==> config.mk <==
export PLATFORM = ihp-sg13g2
export DESIGN_NAME = pipe_credit_fifo
export DESIGN_NICKNAME = d
export VERILOG_FILES = /design/src/rtl/pipe_credit_fifo.sv
export SDC_FILE = /design/constraint.sdc
export NUM_CORES = 1
export LEC_CHECK = 0
export ABC_CLOCK_PERIOD_IN_PS = 1200
export BUFFER_PORTS_ARGS = -buffer_cell sg13g2_buf_1
export CAP_MARGIN = 20
export CORE_MARGIN = 22
export CORE_UTILIZATION = 55
export CTS_CLUSTER_SIZE = 7
export DETAILED_ROUTE_END_ITERATION = 10
export PLACE_DENSITY_LB_ADDON = 0.05
export RECOVER_POWER = 50
export SLEW_MARGIN = 10
export SYNTH_ARGS = -nofsm -noshare
export SYNTH_HDL_FRONTEND = slang
export SYNTH_SLANG_ARGS = --single-unit
==> constraint.sdc <==
create_clock -name aclk -period 1.2 [get_ports aclk]
set_input_delay 0.06 -clock aclk [delete_from_list [all_inputs] [get_ports aclk]]
set_output_delay 0.06 -clock aclk [all_outputs]
set_load 0.1 [all_outputs]
==> src/rtl/pipe_credit_fifo.sv <==
// Purpose: credit-gated capture FIFO behind a fixed-latency, non-stallable delay line; re-emits beats as AXI-Stream.
// Latency: issue at cycle t -> capture at edge t+PIPE_LAT -> m_tvalid at t+PIPE_LAT+1 (no bypass path).
// Backpressure: m_tready stalls the FIFO head; s_issue_ready drops once stored + in-flight beats reach DEPTH.
module pipe_credit_fifo #(
    parameter int DATA_BITS = 32,
    parameter int PIPE_LAT  = 1,
    parameter int DEPTH     = 8
) (
    input  logic                     aclk,
    input  logic                     areset,
    input  logic                     s_issue_valid,
    output logic                     s_issue_ready,
    input  logic [DATA_BITS-1:0]     s_tdata,
    output logic                     m_tvalid,
    input  logic                     m_tready,
    output logic [DATA_BITS-1:0]     m_tdata,
    output logic [$clog2(DEPTH):0]   occupancy
);

    localparam int AW = $clog2(DEPTH);
    localparam int CW = AW + 1;
    localparam logic [CW:0] DEPTH_W = (CW + 1)'(DEPTH);

    logic [PIPE_LAT-1:0]  vld_pipe;
    logic [AW-1:0]        wr_ptr;
    logic [AW-1:0]        rd_ptr;
    logic [CW-1:0]        count;
    logic [CW-1:0]        inflight;
    logic [DATA_BITS-1:0] mem [DEPTH];
    logic [CW:0]          credit_sum;
    logic                 issue;
    logic                 arrive;
    logic                 pop;

    // Credits come only from registered counters, so ready never combinationally
    // depends on s_issue_valid or m_tready. One spare bit keeps the sum exact.
    assign credit_sum    = {1'b0, count} + {1'b0, inflight};
    assign s_issue_ready = credit_sum < DEPTH_W;
    assign occupancy     = credit_sum[CW-1:0];

    assign issue    = s_issue_valid & s_issue_ready;
    assign arrive   = vld_pipe[PIPE_LAT-1];
    assign m_tvalid = (count != '0);
    assign pop      = m_tvalid & m_tready;
    assign m_tdata  = mem[rd_ptr];

    // Valid shadow of the upstream delay line: stage 0 takes the issue handshake.
    generate
        if (PIPE_LAT == 1) begin : g_lat1
            always_ff @(posedge aclk) begin
                if (areset) vld_pipe <= '0;
                else        vld_pipe <= issue;
            end
        end else begin : g_latn
            always_ff @(posedge aclk) begin
                if (areset) vld_pipe <= '0;
                else        vld_pipe <= {vld_pipe[PIPE_LAT-2:0], issue};
            end
        end
    endgenerate

    // Storage array; capture the delay-line output on the cycle its valid shadow arrives.
    always_ff @(posedge aclk) begin
        if (arrive) mem[wr_ptr] <= s_tdata;
    end

    // Pointers and the stored / in-flight counters.
    always_ff @(posedge aclk) begin
        if (areset) begin
            wr_ptr   <= '0;
            rd_ptr   <= '0;
            count    <= '0;
            inflight <= '0;
        end else begin
            if (arrive) wr_ptr <= wr_ptr + AW'(1);
            if (pop)    rd_ptr <= rd_ptr + AW'(1);
            inflight <= inflight + CW'(issue)  - CW'(arrive);
            count    <= count    + CW'(arrive) - CW'(pop);
        end
    end

    // The credit scheme must never let stored plus in-flight beats exceed the array.
    a_credit_bound : assert property (@(posedge aclk) disable iff (areset)
        credit_sum <= DEPTH_W);

    // An arrival must always correspond to a beat counted as in flight.
    a_arrive_tracked : assert property (@(posedge aclk) disable iff (areset)
        arrive |-> (inflight != '0));

endmodule

==> ihp-sg13g2_excerpts/config.mk <==
# Excerpt of ihp-sg13g2/config.mk
# The design's config.mk overrides what is set with ?=.
export DONT_USE_CELLS += \
sg13g2_lgcp_1 \
sg13g2_sighold \
sg13g2_slgcp_1 \
sg13g2_dfrbp_2
export IO_PLACER_V ?= Metal2
export IO_PLACER_H ?= Metal3
export CORE_MARGIN ?= 17.5
export PLACE_DENSITY ?= 0.65
export MIN_ROUTING_LAYER    ?= Metal2
export MAX_ROUTING_LAYER    ?= Metal5
==> ihp-sg13g2_excerpts/tech.lef <==
# Excerpt of ihp-sg13g2/lef/sg13g2_tech.lef
LAYER Metal2
  TYPE ROUTING ;
  DIRECTION VERTICAL ;
  PITCH 0.48 ;
  WIDTH 0.20 ;
END Metal2
LAYER Metal3
  TYPE ROUTING ;
  DIRECTION HORIZONTAL ;
  PITCH 0.42 ;
  WIDTH 0.20 ;
END Metal3
LAYER Metal4
  TYPE ROUTING ;
  DIRECTION VERTICAL ;
  PITCH 0.48 ;
  WIDTH 0.20 ;
END Metal4
LAYER Metal5
  TYPE ROUTING ;
  DIRECTION HORIZONTAL ;
  PITCH 0.42 ;
  WIDTH 0.20 ;
END Metal5
# Excerpt of ihp-sg13g2/lef/sg13g2_stdcell.lef
SITE CoreSite
  CLASS CORE ;
  SIZE 0.48 BY 3.78 ;
END CoreSite
==> ihp-sg13g2_excerpts/setRC.tcl <==
# Excerpt of ihp-sg13g2/setRC.tcl
# Resistance in kohm and capacitance in pF, per um of wire. Final timing uses extracted values instead.
set_layer_rc -layer Metal2 -resistance 2.53519E-03 -capacitance 1.69121E-04
set_layer_rc -layer Metal3 -resistance 1.54329E-03 -capacitance 1.82832E-04
set_layer_rc -layer Metal4 -resistance 6.31424E-04 -capacitance 1.66454E-04
set_layer_rc -layer Metal5 -resistance 6.84051E-04 -capacitance 8.57431E-05
set_wire_rc -signal -resistance 2.07259E-03 -capacitance 1.73072E-04
set_wire_rc -clock -resistance 2.48603E-03 -capacitance 1.44812E-04
==> ihp-sg13g2_excerpts/cells.lib <==
/* Excerpt of the cell library that the flow read, with its values unchanged. Cells: for some kinds
   of gate, the type with the most total area after synthesis (run 1). Some cells of the worst setup
   path after synthesis (run 1) are included. Delay tables are given for some arcs of that path. The
   other tables are samples, cut to their first index points. Other cells, attributes and tables are
   omitted. */
/* ihp-sg13g2/lib/sg13g2_stdcell_typ_1p20V_25C.lib */
library (sg13g2_stdcell_typ_1p20V_25C) {
  delay_model : table_lookup;
  capacitive_load_unit (1,pf);
  leakage_power_unit : "1pW";
  time_unit : "1ns";
  voltage_unit : "1V";
  input_threshold_pct_fall : 50;
  input_threshold_pct_rise : 50;
  nom_temperature : 25;
  nom_voltage : 1.2;
  output_threshold_pct_fall : 50;
  output_threshold_pct_rise : 50;
  slew_lower_threshold_pct_fall : 20;
  slew_lower_threshold_pct_rise : 20;
  slew_upper_threshold_pct_fall : 80;
  slew_upper_threshold_pct_rise : 80;
  operating_conditions (sg13g2_stdcell_typ_1p20V_25C) {
    process : 1;
    temperature : 25;
    voltage : 1.2;
  }
  lu_table_template (TIMING_DELAY_7x7ds1) {
    variable_1 : input_net_transition;
    variable_2 : total_output_net_capacitance;
  }
  power_lut_template (passive_POWER_7x1ds1) {
    variable_1 : input_transition_time;
  }
  cell (sg13g2_buf_16) {
    area : 45.36;
    pin (X) {
      direction : "output";
      function : "A";
      timing () {
        related_pin : "A";
        timing_sense : positive_unate;
        timing_type : combinational;
        cell_rise (TIMING_DELAY_7x7ds1) {
          index_1 ("0.0186, 0.0966, 0.174, 0.3294, 0.6408, 1.263, 2.5074");
          index_2 ("0.001, 0.3744, 0.624, 1.0368, 1.728, 2.88, 4.8");
          values ( \
            "0.0559696, 0.129942, 0.174003, 0.246122, 0.366899, 0.567565, 0.901839", \
            "0.09361, 0.168776, 0.212744, 0.284899, 0.405533, 0.606663, 0.940961", \
            "0.118026, 0.195208, 0.238981, 0.311206, 0.431669, 0.632459, 0.966917", \
            "0.153532, 0.234971, 0.278392, 0.350112, 0.470125, 0.670778, 1.00496", \
            "0.20233, 0.294003, 0.336776, 0.408536, 0.527923, 0.72739, 1.06152", \
            "0.267844, 0.375442, 0.419163, 0.490642, 0.60992, 0.808407, 1.14129", \
            "0.357741, 0.487835, 0.534002, 0.609052, 0.728364, 0.926306, 1.25873" \
          );
        }
      }
    }
    pin (A) {
      direction : "input";
      capacitance : 0.0170499;
    }
  }
  cell (sg13g2_buf_8) {
    area : 23.5872;
    cell_leakage_power : 692.69;
    pin (X) {
      direction : "output";
      function : "A";
    }
    pin (A) {
      direction : "input";
      capacitance : 0.00856578;
    }
  }
  cell (sg13g2_dfrbpq_1) {
    area : 48.9888;
    cell_leakage_power : 510.516;
    pin (Q) {
      direction : "output";
      function : "IQ";
    }
    pin (CLK) {
      direction : "input";
      capacitance : 0.00276968;
      internal_power () {
        rise_power (passive_POWER_7x1ds1) {
          index_1 ("0.0186, 0.0966, 0.174");
          values ( \
            "0.0110468, 0.0106605, 0.0106869" \
          );
        }
      }
    }
    pin (D) {
      direction : "input";
      capacitance : 0.00141962;
    }
    pin (RESET_B) {
      direction : "input";
      capacitance : 0.00508666;
    }
    ff (IQ,IQN) {
      clear : "RESET_B'";
      clocked_on : "CLK";
      next_state : "D";
    }
  }
  cell (sg13g2_mux2_1) {
    area : 18.144;
    cell_leakage_power : 246.339;
    pin (X) {
      direction : "output";
      function : "(!S*A0)+(S*A1)";
    }
    pin (A0) {
      direction : "input";
      capacitance : 0.00278055;
    }
    pin (A1) {
      direction : "input";
      capacitance : 0.00288461;
    }
    pin (S) {
      direction : "input";
      capacitance : 0.00505031;
    }
  }
  cell (sg13g2_nor2_1) {
    area : 7.2576;
    cell_leakage_power : 82.9235;
    pin (Y) {
      direction : "output";
      function : "!(A+B)";
    }
    pin (A) {
      direction : "input";
      capacitance : 0.00304068;
    }
    pin (B) {
      direction : "input";
      capacitance : 0.00291906;
    }
  }
  cell (sg13g2_xnor2_1) {
    area : 14.5152;
    cell_leakage_power : 194.767;
    pin (Y) {
      direction : "output";
      function : "!(A^B)";
      timing () {
        related_pin : "A";
        timing_sense : non_unate;
        timing_type : combinational;
        cell_rise (TIMING_DELAY_7x7ds1) {
          index_1 ("0.0186, 0.0966, 0.174, 0.3294, 0.6408, 1.263, 2.5074");
          index_2 ("0.001, 0.0234, 0.039, 0.0648, 0.108, 0.18, 0.3");
          values ( \
            "0.0543961, 0.186415, 0.276347, 0.425112, 0.673708, 1.0878, 1.77715", \
            "0.0819378, 0.218583, 0.308879, 0.457737, 0.706543, 1.12047, 1.81123", \
            "0.0990472, 0.246367, 0.337443, 0.486359, 0.735361, 1.15033, 1.8393", \
            "0.12188, 0.295512, 0.392438, 0.544284, 0.793939, 1.20834, 1.89846", \
            "0.150674, 0.374493, 0.486539, 0.652652, 0.911142, 1.32857, 2.01918", \
            "0.186094, 0.487448, 0.627663, 0.825129, 1.11529, 1.55645, 2.25615", \
            "0.232454, 0.638056, 0.827124, 1.08221, 1.43543, 1.94333, 2.70026" \
          );
        }
      }
    }
    pin (A) {
      direction : "input";
      capacitance : 0.00562179;
    }
    pin (B) {
      direction : "input";
      capacitance : 0.00508831;
    }
  }
}
* Use of the excerpt's cells after synthesis (run 1)
** Cells by type
- dfrbpq_1 :: count 274, area 13422.9 um^2
- mux2_1 :: count 294, area 5334.3 um^2
- buf_8 :: count 22, area 518.9 um^2
- nor2_1 :: count 20, area 145.2 um^2
- xnor2_1 :: count 9, area 130.6 um^2
- buf_16 :: count 2, area 90.7 um^2
- other types (23) :: count 194, area 3683.2 um^2
- total :: count 815, area 23325.9 um^2

* Cell delays on the worst setup path before layout (run 1)
Ideal clock, no wire load.
** Start of the path
- Kind :: reg-to-output
- Clock arrival at the launching flip-flop :: 0.0000 ns
** Arcs
- dfrbpq_1 :: arc CLK to Q, transitions rise to rise, input slew 0.0000 ns, fanout 1, load capacitance 0.0173 pF, arc delay 0.1948 ns
- buf_16 :: arc A to X, transitions rise to rise, input slew 0.0798 ns, fanout 8, load capacitance 0.0257 pF, arc delay 0.0905 ns
- a22oi_1 :: arc A2 to Y, transitions rise to fall, input slew 0.0233 ns, fanout 2, load capacitance 0.0088 pF, arc delay 0.0835 ns
- nor3_2 :: arc B to Y, transitions fall to rise, input slew 0.0768 ns, fanout 3, load capacitance 0.0117 pF, arc delay 0.1317 ns
- a21oi_1 :: arc B1 to Y, transitions rise to fall, input slew 0.1132 ns, fanout 2, load capacitance 0.0081 pF, arc delay 0.0724 ns
- xnor2_1 :: arc A to Y, transitions fall to rise, input slew 0.0683 ns, fanout 1, load capacitance 0.1000 pF, arc delay 0.6486 ns
** End of the path
- Data arrival time :: 1.2216 ns
- Required time :: 1.1400 ns
- Slack :: -0.0816 ns

==> results of run 1 <==
cells by family (layout without fill, tap and decap cells):
group / Yosys count / in the layout / share of synthesized area, %
AO/OA/AOI/OAI: 7 / 7 / 0.311
XOR/XNOR: 18 / 18 / 1.12
buffers and inverters: 92 / 229 / 5.23
flip-flops: 274 / 274 / 57.5
multiplexers: 358 / 358 / 33.3
other: 1 / 274 / 0.0311
AND/OR/NAND/NOR: 65 / 65 / 2.44
repair_timing:
item | in CTS | in global routing
hold buffers | 2 | 0
hold endpoints to repair | 2 | 0
gates resized for setup | 28 | 26
setup endpoints to repair | 35 | 49
setup buffers | 5 | 9
pin swaps | 2 | 4
worst max-delay path by stage:
stage,end
2_1_floorplan,occupancy[3]
6_report,m_tdata[31]
3_3_place_gp,mem[5][18]
5_1_grt,m_tdata[19]
3_5_place_dp,mem[5][18]
4_1_cts,m_tdata[10]
final cells by class:
class | count | share of cell area (%)
tie cells | 274 | 6.87
clock buffers | 53 | 7.24
multi-input cells | 448 | 30.0
repair buffers | 174 | 9.45
inverters | 1 | 0.0188
clock inverters | 1 | 0.0188
flip-flops and latches | 274 | 46.4
state kept, by name, summed over array words and instances (netlist names), named ones only:
register / flops
rd_ptr: 3
count: 4
mem: 256
inflight: 4
wr_ptr: 3
arrive: 1
report_power, final:
part / switching [uW] / total, uW / internal, uW
registers: 503 / 14600 / 14100
clock network: 2700 / 8230 / 5520
logic: 3620 / 6820 / 3200
total: 6830 / 29600 / 22800
Yosys cell counts (7+ instances only):
master    number
mux2_1       294
buf_2          9
xnor2_1        9
buf_1         44
buf_8         22
nor2_1        20
mux4_1        64
buf_4         14
nor2_2         7
dfrbpq_1     274
xor2_1         9
nand2_1       10
layer usage:
metal   wire, um  up-vias
Metal1         -     3793
Metal2     20200     2989
Metal3     15900       32
Metal4       135        0
Metal5         0        -
stage by stage:
step	hold slack [ps]	instance area (um2)	setup slack, ps
final	41.8	28900	-129
after floorplan	172	25300	-20.7
after global placement	268	26300	16.7
after global routing	23.8	28900	-219
after CTS	22.2	28800	-158
after detailed placement	272	26300	-5.68
worst max-delay path, stage by stage (launching register included):
cell and delay (ps):
dfrbpq_2 240, buf_2 120, buf_16 90, mux4_1 220, mux2_2 170, buf_8 120
==> run summary, run 1 <==
status - finished with violations
failing checks - setup timing
Critical Path AT - 1270 ps
CTS tree - built
Most used DFF post-synth - dfrbpq_1
HP Start - s_tdata[15]
Final Non-Filler Cells - 1225
WP data required - 1140 ps
WHS Path Cells - 2
shortest period the worst path allows - 1330 ps
Routed WL per cell - 29.6 um
# setup viols final - 38
DIE AREA - 0.0625 mm2
Root Driver - buf_8
grt total ovfl - 0
Cells after DPL - 1155
share of cells above drive strength 1 - 13.9%
Well Taps - 0
Detailed Route WL - 36.3 mm
DP HPWL - 26.5 mm
Antenna Nets Post-Route - 0
Metal2 usage - 19.4%
grt Metal4 use - 0%
max capacitance violation total - 0
Final Util - 69.0%
I/O Buffers - 73
commonest non-fill, non-tap cell in the layout - mux2_1
core box area - 0.0419 mm2
max-fanout violation count - 0
synthesized area - 0.0233 mm2
First DRT Iteration DRCs - 230
First-pass DRT Iterations - 4
ANT cells - 0
antenna violations before repair - 0
global route hottest layer - Metal2
FMAX - 752 MHz
reg2reg start - wr_ptr[2]
CP startpoint kind - flip-flop
YS warnings - 1
CTS buffer count - 49
hold violation total from the final report - 0
power per cell area - 1020 mW/mm2
Initial Util - 55.6%
class of the worst hold path - input pin to flip-flop
clk slew on worst S/H paths - 20 ps
element type at the critical path end - output port
# IOs - 74
synth unique cells - 29
Synth Instances - 815
GRT Overall Usage - 7.77%
Register Area - 0.0134 mm2
routed via count - 6814
final slew viol count - 0
Post-Route Setup TNS - -3520 ps
Clock Latency Late Sink - 310 ps
leak pwr - 1.06 uW
post-synth top area share - 57.5%
fin worst setup slack - -129 ps
clk buf depth - 3
H-tree Lvls - 3
Max-slew headroom - 88.1%
Site Rows - 54
Yosys reg bits - 274
reg2reg end - mem[1][19]
area growth from synthesis to layout - 24.0%
flop2flop setup slack - -30 ps
Overall Power - 29600 uW
worst-path maximum fanout - 8
area of the multi-input gates - 0.00867 mm2
global-route wire length before repair - 55.6 mm
Placer Congestion - 0.487
Die X-Extent - 250 um
Synth Area per Inst - 28.6 um2
sequential fraction of the synthesis area - 57.5%
nets@finish - 1258
most frequent cells in the layout - mux2_1, tiehi, dfrbpq_1
Residual DRC - 0
hold worst-path end - mem[5][15]
clk_skew - 6.23 ps
Layout fillers - 1738
vias in the first global route - 7667
biggest area consumer among synthesized cells - dfrbpq_1
worst vdd ir - 10.7 mV
crit share post-route - 111%
RSZ-0062 raised after global routing - yes
largest net degree at the start of global routing - 9
Setup Crit Path Kind - flip-flop to output port
vias per cell - 5.56
Register-to-Register Path Depth - 5
synth top area cells - dfrbpq_1, mux2_1, mux4_1
worst slew pin tran - 299 ps
Die Ht - 250 um
Metal3 Use GR - 12.5%
CTS sink count - 274
No activity file was read; power rests on OpenSTA's default activity.
==> run 2, diff against run 1 <==
--- a/constraint.sdc
+++ b/constraint.sdc
@@ -3,2 +3,2 @@
 set_output_delay 0.06 -clock aclk [all_outputs]
-set_load 0.1 [all_outputs]
+set_load 0.01 [all_outputs]
==> run 2 against run 1 <==
The run still ends with setup timing unresolved. Count of clock-buffer cells in the layout down 3. Critical path depth unchanged. Final cell count down 0.73%. Combinational power down 46%. Maximum frequency up 2.2%. First-iteration DRC count up 0.43%. Wire length down 2.2%. Design area down 2.2%. Non-clock buffer count down 6. Clock power down 0.6%. Sequential cell count unchanged. Sequential share of layout area up 1.0 points. Critical endpoint is now m_tdata[0]. Largest cell class unchanged.
==> run summary, run 2 (synthesized netlist as in run 1, its figures left out) <==
nets@finish - 1252 (-0.48%)
crit path capture - m_tdata[0]
ANT cells - 0 (unchanged)
Root Driver - buf_8
worst-path maximum fanout - 8 (unchanged)
Residual DRC - 0 (unchanged)
max-fanout violation count - 0 (unchanged)
GRT Overall Usage - 7.62% (-0.16 points)
RSZ-0062 raised after global routing - yes
class of the worst hold path - input pin to flip-flop
antenna violations before repair - 0 (unchanged)
Detailed Route WL - 35.4 mm (-2.2%)
combinational fraction of design power - 13.8% (-9.2 points)
Well Taps - 0 (unchanged)
WHS Path Cells - 3 (+1)
Layout fillers - 1761 (+1.3%)
clk slew on worst S/H paths - 20 ps (about the same)
CTS tree - built
vias in the first global route - 7741 (+0.97%)
sequential power share - 55.2% (+6.0 points)
Die Ht - 250 um (unchanged)
Setup WS pre-CTS - 106 ps (+111 ps)
DP HPWL - 25.8 mm (-2.7%)
Register-to-Register Path Depth - 5 (unchanged)
global-route wire length before repair - 55.1 mm (-0.88%)
# setup viols final - 55 (+45%)
HP Start - m_tready
First-pass DRT Iterations - 4 (unchanged)
Setup Crit Path Kind - flip-flop to output port
max capacitance violation total - 0 (unchanged)
Routed WL per cell - 29.1 um (-1.5%)
largest net degree at the start of global routing - 9 (unchanged)
final slew viol count - 0 (unchanged)
Site Rows - 54 (unchanged)
leak pwr - 1.09 uW (+2.3%)
grt total ovfl - 0 (unchanged)
routed via count - 6725 (-1.3%)
Pint - 21800 uW (-4.4%)
DIE AREA - 0.0625 mm2 (unchanged)
# IOs - 74 (unchanged)
First DRT Iteration DRCs - 231 (+0.43%)
Final Non-Filler Cells - 1216 (-0.73%)
sw frac - 17.4% (-5.6 points)
I/O Buffers - 73 (unchanged)
Placer Congestion - 0.485 (-0.29%)
clock network power share - 31.0% (+3.2 points)
element type at the critical path end - output port
reg2reg start - wr_ptr[0]
crit share post-route - 108% (-2.4 points)
Initial Util - 55.6% (unchanged)
area growth from synthesis to layout - 21.3%
core box area - 0.0419 mm2 (unchanged)
Antenna Nets Post-Route - 0 (unchanged)
H-tree Lvls - 3 (unchanged)
power per cell area - 934 mW/mm2 (-8.9%)
Max-slew headroom - 87.2% (-0.84 points)
hold violation total from the final report - 0 (unchanged)
FMAX - 769 MHz (+2.2%)
status - finished with violations
max FFs per register - 256 (unchanged)
reg2reg end - mem[3][16]
flop2flop setup slack - -10 ps (+20 ps)
WP data required - 1140 ps (about the same)
sw power - 4610 uW (-33%)
register name with the most flops - mem
Clock Latency Late Sink - 300 ps (about the same)
vias per cell - 5.53 (-0.58%)
commonest non-fill, non-tap cell in the layout - mux2_1
Die X-Extent - 250 um (unchanged)
fin worst setup slack - -101 ps (+28.8 ps)
Cells after DPL - 1152 (-0.26%)
failing checks - setup timing
CTS buffer count - 49 (unchanged)
finished layout cell area - 0.0283 mm2 (-2.2%)
placed inst area - 0.0258 mm2 (-1.9%)
Largest regs - mem: 256 flops, count: 4 flops, inflight: 4 flops
clk buf depth - 3 (unchanged)
shortest period the worst path allows - 1300 ps (-28.8 ps)
Critical Path AT - 1240 ps (-30 ps)
worst slew pin tran - 320 ps (+21.0 ps)
CTS sink count - 274 (unchanged)
share of cells above drive strength 1 - 12.7% (-1.2 points)
clk_skew - 7.78 ps (+1.55 ps)
worst vdd ir - 13.4 mV (+25%)
most frequent cells in the layout - mux2_1, tiehi, dfrbpq_1
CP startpoint kind - flip-flop
==> run 2: cell types whose count changed in the layout (fill, tap and decap cells not counted), sizes merged <==
cell,change
buf,-9
==> run 2: power groups by stage <==
stage | Clock, uW | Sequential [uW] | Combinational (uW)
floorplan | 0 | 14500 | 2800
global placement | 0 | 14700 | 3530
detailed placement | 0 | 14700 | 3550
CTS | 8280 | 14600 | 3700
global route | 8600 | 14700 | 4000
finish | 8180 | 14600 | 3660
==> run 2: worst max-delay path, cell delays in order, from the launching register on <==
cell and delay, ps:
dfrbpq_2 250, buf_16 120, buf_16 90, mux4_1 220
mux2_1 150, buf_2 110
==> run 2: worst min-delay path by stage <==
stage                            end
after CTS                 mem[7][19]
after floorplan               arrive
after global placement        arrive
final                       count[2]
after global routing      mem[7][19]
after detailed placement      arrive
==> run 2: cell type report <==
class / instances / area (um2) / area share (%)
sequential: 274 / 13400 / 47.5
multi-input combinational: 448 / 8660 / 30.6
timing repair buffer: 168 / 2140 / 7.55
clock buffer: 50 / 2070 / 7.32
tie: 274 / 1990 / 7.03
clock inverter: 1 / 5.44 / 0.0192
inverter: 1 / 5.44 / 0.0192
==> run 2: per-stage QoR <==
step                util, %  setup TNS [ps]  hold WS [ps]  power [uW]
finish                 67.5           -1950          40.5       26400
floorplan                 -               0           172       17300
global placement       61.6               0           264       18200
global route           67.5          -14470          18.8       27300
CTS                    67.6           -3170          16.9       26600
detailed placement     61.6               0           263       18200
==> run 2: layer usage <==
layer	vias to the layer above	global-route usage (%)	routed length, um
Metal5	-	0	0
Metal4	0	0	73
Metal3	19	12.4	15700
Metal2	2934	18.7	19700
Metal1	3772	-	-
==> run 2: timing repair <==
item	4_1_cts	5_1_grt
hold buffers	2	0
setup buffers	6	5
hold endpoints to repair	2	0
pin swaps	1	2
endpoints found under the setup margin	33	35
resized for setup	53	16
==> run 3, diff against run 2 <==
--- a/config.mk
+++ b/config.mk
@@ -8,3 +8,3 @@
 export ABC_CLOCK_PERIOD_IN_PS = 1200
-export BUFFER_PORTS_ARGS = -buffer_cell sg13g2_buf_1
+export BUFFER_PORTS_ARGS = -buffer_cell sg13g2_buf_2
 export CAP_MARGIN = 20
--- a/constraint.sdc
+++ b/constraint.sdc
@@ -3,2 +3,2 @@
 set_output_delay 0.06 -clock aclk [all_outputs]
-set_load 0.01 [all_outputs]
+set_load 0.1 [all_outputs]
==> run 3 against run 2 <==
The run still ends with setup timing unresolved. Non-clock buffer count increased by 29. Critical endpoint is now m_tdata[9]. Largest cell class unchanged. Hold slack got worse by 8.8 ps. Worst setup slack got worse by 33 ps. Clock power increased by 1%. Clock skew decreased by 1.2 ps. Combinational power increased by 120%. Maximum frequency decreased by 2.5%.
==> run summary, run 3 (synthesized netlist as in run 1, its figures left out) <==
CTS tree - built
max FFs per register - 256 (unchanged)
Placer Congestion - 0.490 (+0.95%)
element type at the critical path end - output port
hold violation total from the final report - 0 (unchanged)
vias in the first global route - 7930 (+2.4%)
grt total ovfl - 0 (unchanged)
Well Taps - 0 (unchanged)
clk_skew - 6.57 ps (-1.21 ps)
Routed WL per cell - 29.6 um (+1.6%)
Die Ht - 250 um (unchanged)
leak pwr - 1.02 uW (-5.8%)
global-route wire length before repair - 57.2 mm (+3.8%)
Die X-Extent - 250 um (unchanged)
Max-slew headroom - 87.2% (about the same)
status - finished with violations
largest net degree at the start of global routing - 9 (unchanged)
max-fanout violation count - 0 (unchanged)
commonest non-fill, non-tap cell in the layout - tiehi
Clock Latency Late Sink - 300 ps (about the same)
WP data required - 1140 ps (about the same)
Largest regs - mem: 256 flops, count: 4 flops, inflight: 4 flops
Cells after DPL - 1153 (+0.087%)
worst vdd ir - 11.8 mV (-12%)
Initial Util - 55.6% (unchanged)
First DRT Iteration DRCs - 252 (+9.1%)
Antenna Nets Post-Route - 0 (unchanged)
GRT Overall Usage - 7.95% (+0.33 points)
power per cell area - 1030 mW/mm2 (+9.9%)
# setup viols final - 67 (+22%)
Final Util - 71.7% (+4.2 points)
Root Driver - buf_8
CTS buffer count - 49 (unchanged)
nets@finish - 1281 (+2.3%)
area growth from synthesis to layout - 28.9%
Site Rows - 54 (unchanged)
class of the worst hold path - input pin to flip-flop
I/O Buffers - 73 (unchanged)
max capacitance violation total - 0 (unchanged)
final slew viol count - 0 (unchanged)
Detailed Route WL - 37.0 mm (+4.4%)
clk buf depth - 3 (unchanged)
DP HPWL - 26.2 mm (+1.6%)
RSZ-0062 raised after global routing - yes
crit share post-route - 111% (+2.8 points)
failing checks - setup timing
Residual DRC - 0 (unchanged)
First-pass DRT Iterations - 4 (unchanged)
H-tree Lvls - 3 (unchanged)
CTS sink count - 274 (unchanged)
FMAX - 750 MHz (-2.5%)
register name with the most flops - mem
worst slew pin tran - 321 ps (+0.863 ps)
share of cells above drive strength 1 - 17.9% (+5.3 points)
routed via count - 6984 (+3.9%)
Final Non-Filler Cells - 1249 (+2.7%)
most frequent cells in the layout - tiehi, dfrbpq_1, mux2_1
shortest period the worst path allows - 1330 ps (+33.2 ps)
worst-path maximum fanout - 8 (unchanged)
vias per cell - 5.59 (+1.1%)
Setup Crit Path Kind - flip-flop to output port
ANT cells - 0 (unchanged)
CP startpoint kind - flip-flop
antenna violations before repair - 0 (unchanged)
# IOs - 74 (unchanged)
Critical Path AT - 1270 ps (+30 ps)
core box area - 0.0419 mm2 (unchanged)
fin worst setup slack - -134 ps (-33.2 ps)
clk slew on worst S/H paths - 20 ps (about the same)
DIE AREA - 0.0625 mm2 (unchanged)
## run 3: changes by cell type in the layout (fill, tap and decap cells not counted)
cell / previous run / this run
dfrbpq_2: 5 / 6
mux2_2: 0 / 32
dlygate4sd3_1: 2 / 31
nor2_1: 24 / 26
dfrbpq_1: 269 / 268
buf_4: 12 / 8
mux2_1: 294 / 262
nor2_2: 3 / 1
buf_8: 27 / 28
buf_1: 71 / 36
buf_16: 52 / 84
buf_2: 54 / 64
## run 3: area by class of cell
cell class / count / area [um2]
Clock buffer: 54 / 2100
Sequential cell: 274 / 13400
Inverter: 1 / 5.44
Tie cell: 274 / 1990
Multi-Input combinational cell: 448 / 8710
Timing Repair Buffer: 197 / 3830
Clock inverter: 1 / 5.44
Fill cell: 1652 / 11900
## run 3: what timing repair did
| item | in CTS | in global routing |
|---|---|---|
| pin swaps | 3 | 4 |
| setup buffers | 5 | 5 |
| resized for setup | 49 | 20 |
| hold endpoints to repair | 169 | 4 |
| hold buffers | 29 | 2 |
| endpoints found under the setup margin | 34 | 82 |
## run 3: metrics by stage
stage	cell area [um2]	TNS, ps	setup slack (ps)	power (uW)	hold slack [ps]
floorplan	25300	-20.7	-20.7	19300	172
global placement	27200	0	94.0	22400	239
detailed placement	27200	0	79.6	22400	241
CTS	30000	-4320	-171	31000	0.176
global route	30100	-15700	-220	31800	-4.41
finish	30100	-3470	-134	30900	31.6
## run 3: final timing paths
path | start | endpoint | slack (ps) | cells past startpoint
min | s_tdata[28] | mem[3][28] | 30 | 2
max reg2reg | wr_ptr[2] | mem[1][1] | -30 | 5
max | flip-flop | m_tdata[9] | -130 | 5
min reg2reg | mem[5][1] | mem[5][1] | 310 | 1
## run 3: metal layers
layer	wire length (um)	up-vias	global-route usage [%]	part of all wire, %
Metal1	-	3841	-	-
Metal2	20700	3114	20.2	56
Metal3	16100	29	12.4	43
Metal4	257	0	0	0.69
Metal5	0	-	0	0
## run 3: power breakdown
part,internal (uW),switching [uW]
Combinational,4210,3800
Sequential,14100,513
Clock,5530,2730
Total,23800,7040
## run 3: critical path, cell delays in order, from the launching register on
cell	delay, ps
dfrbpq_2	240
buf_16	110
buf_16	80
mux4_1	230
mux2_2	190
buf_16	110
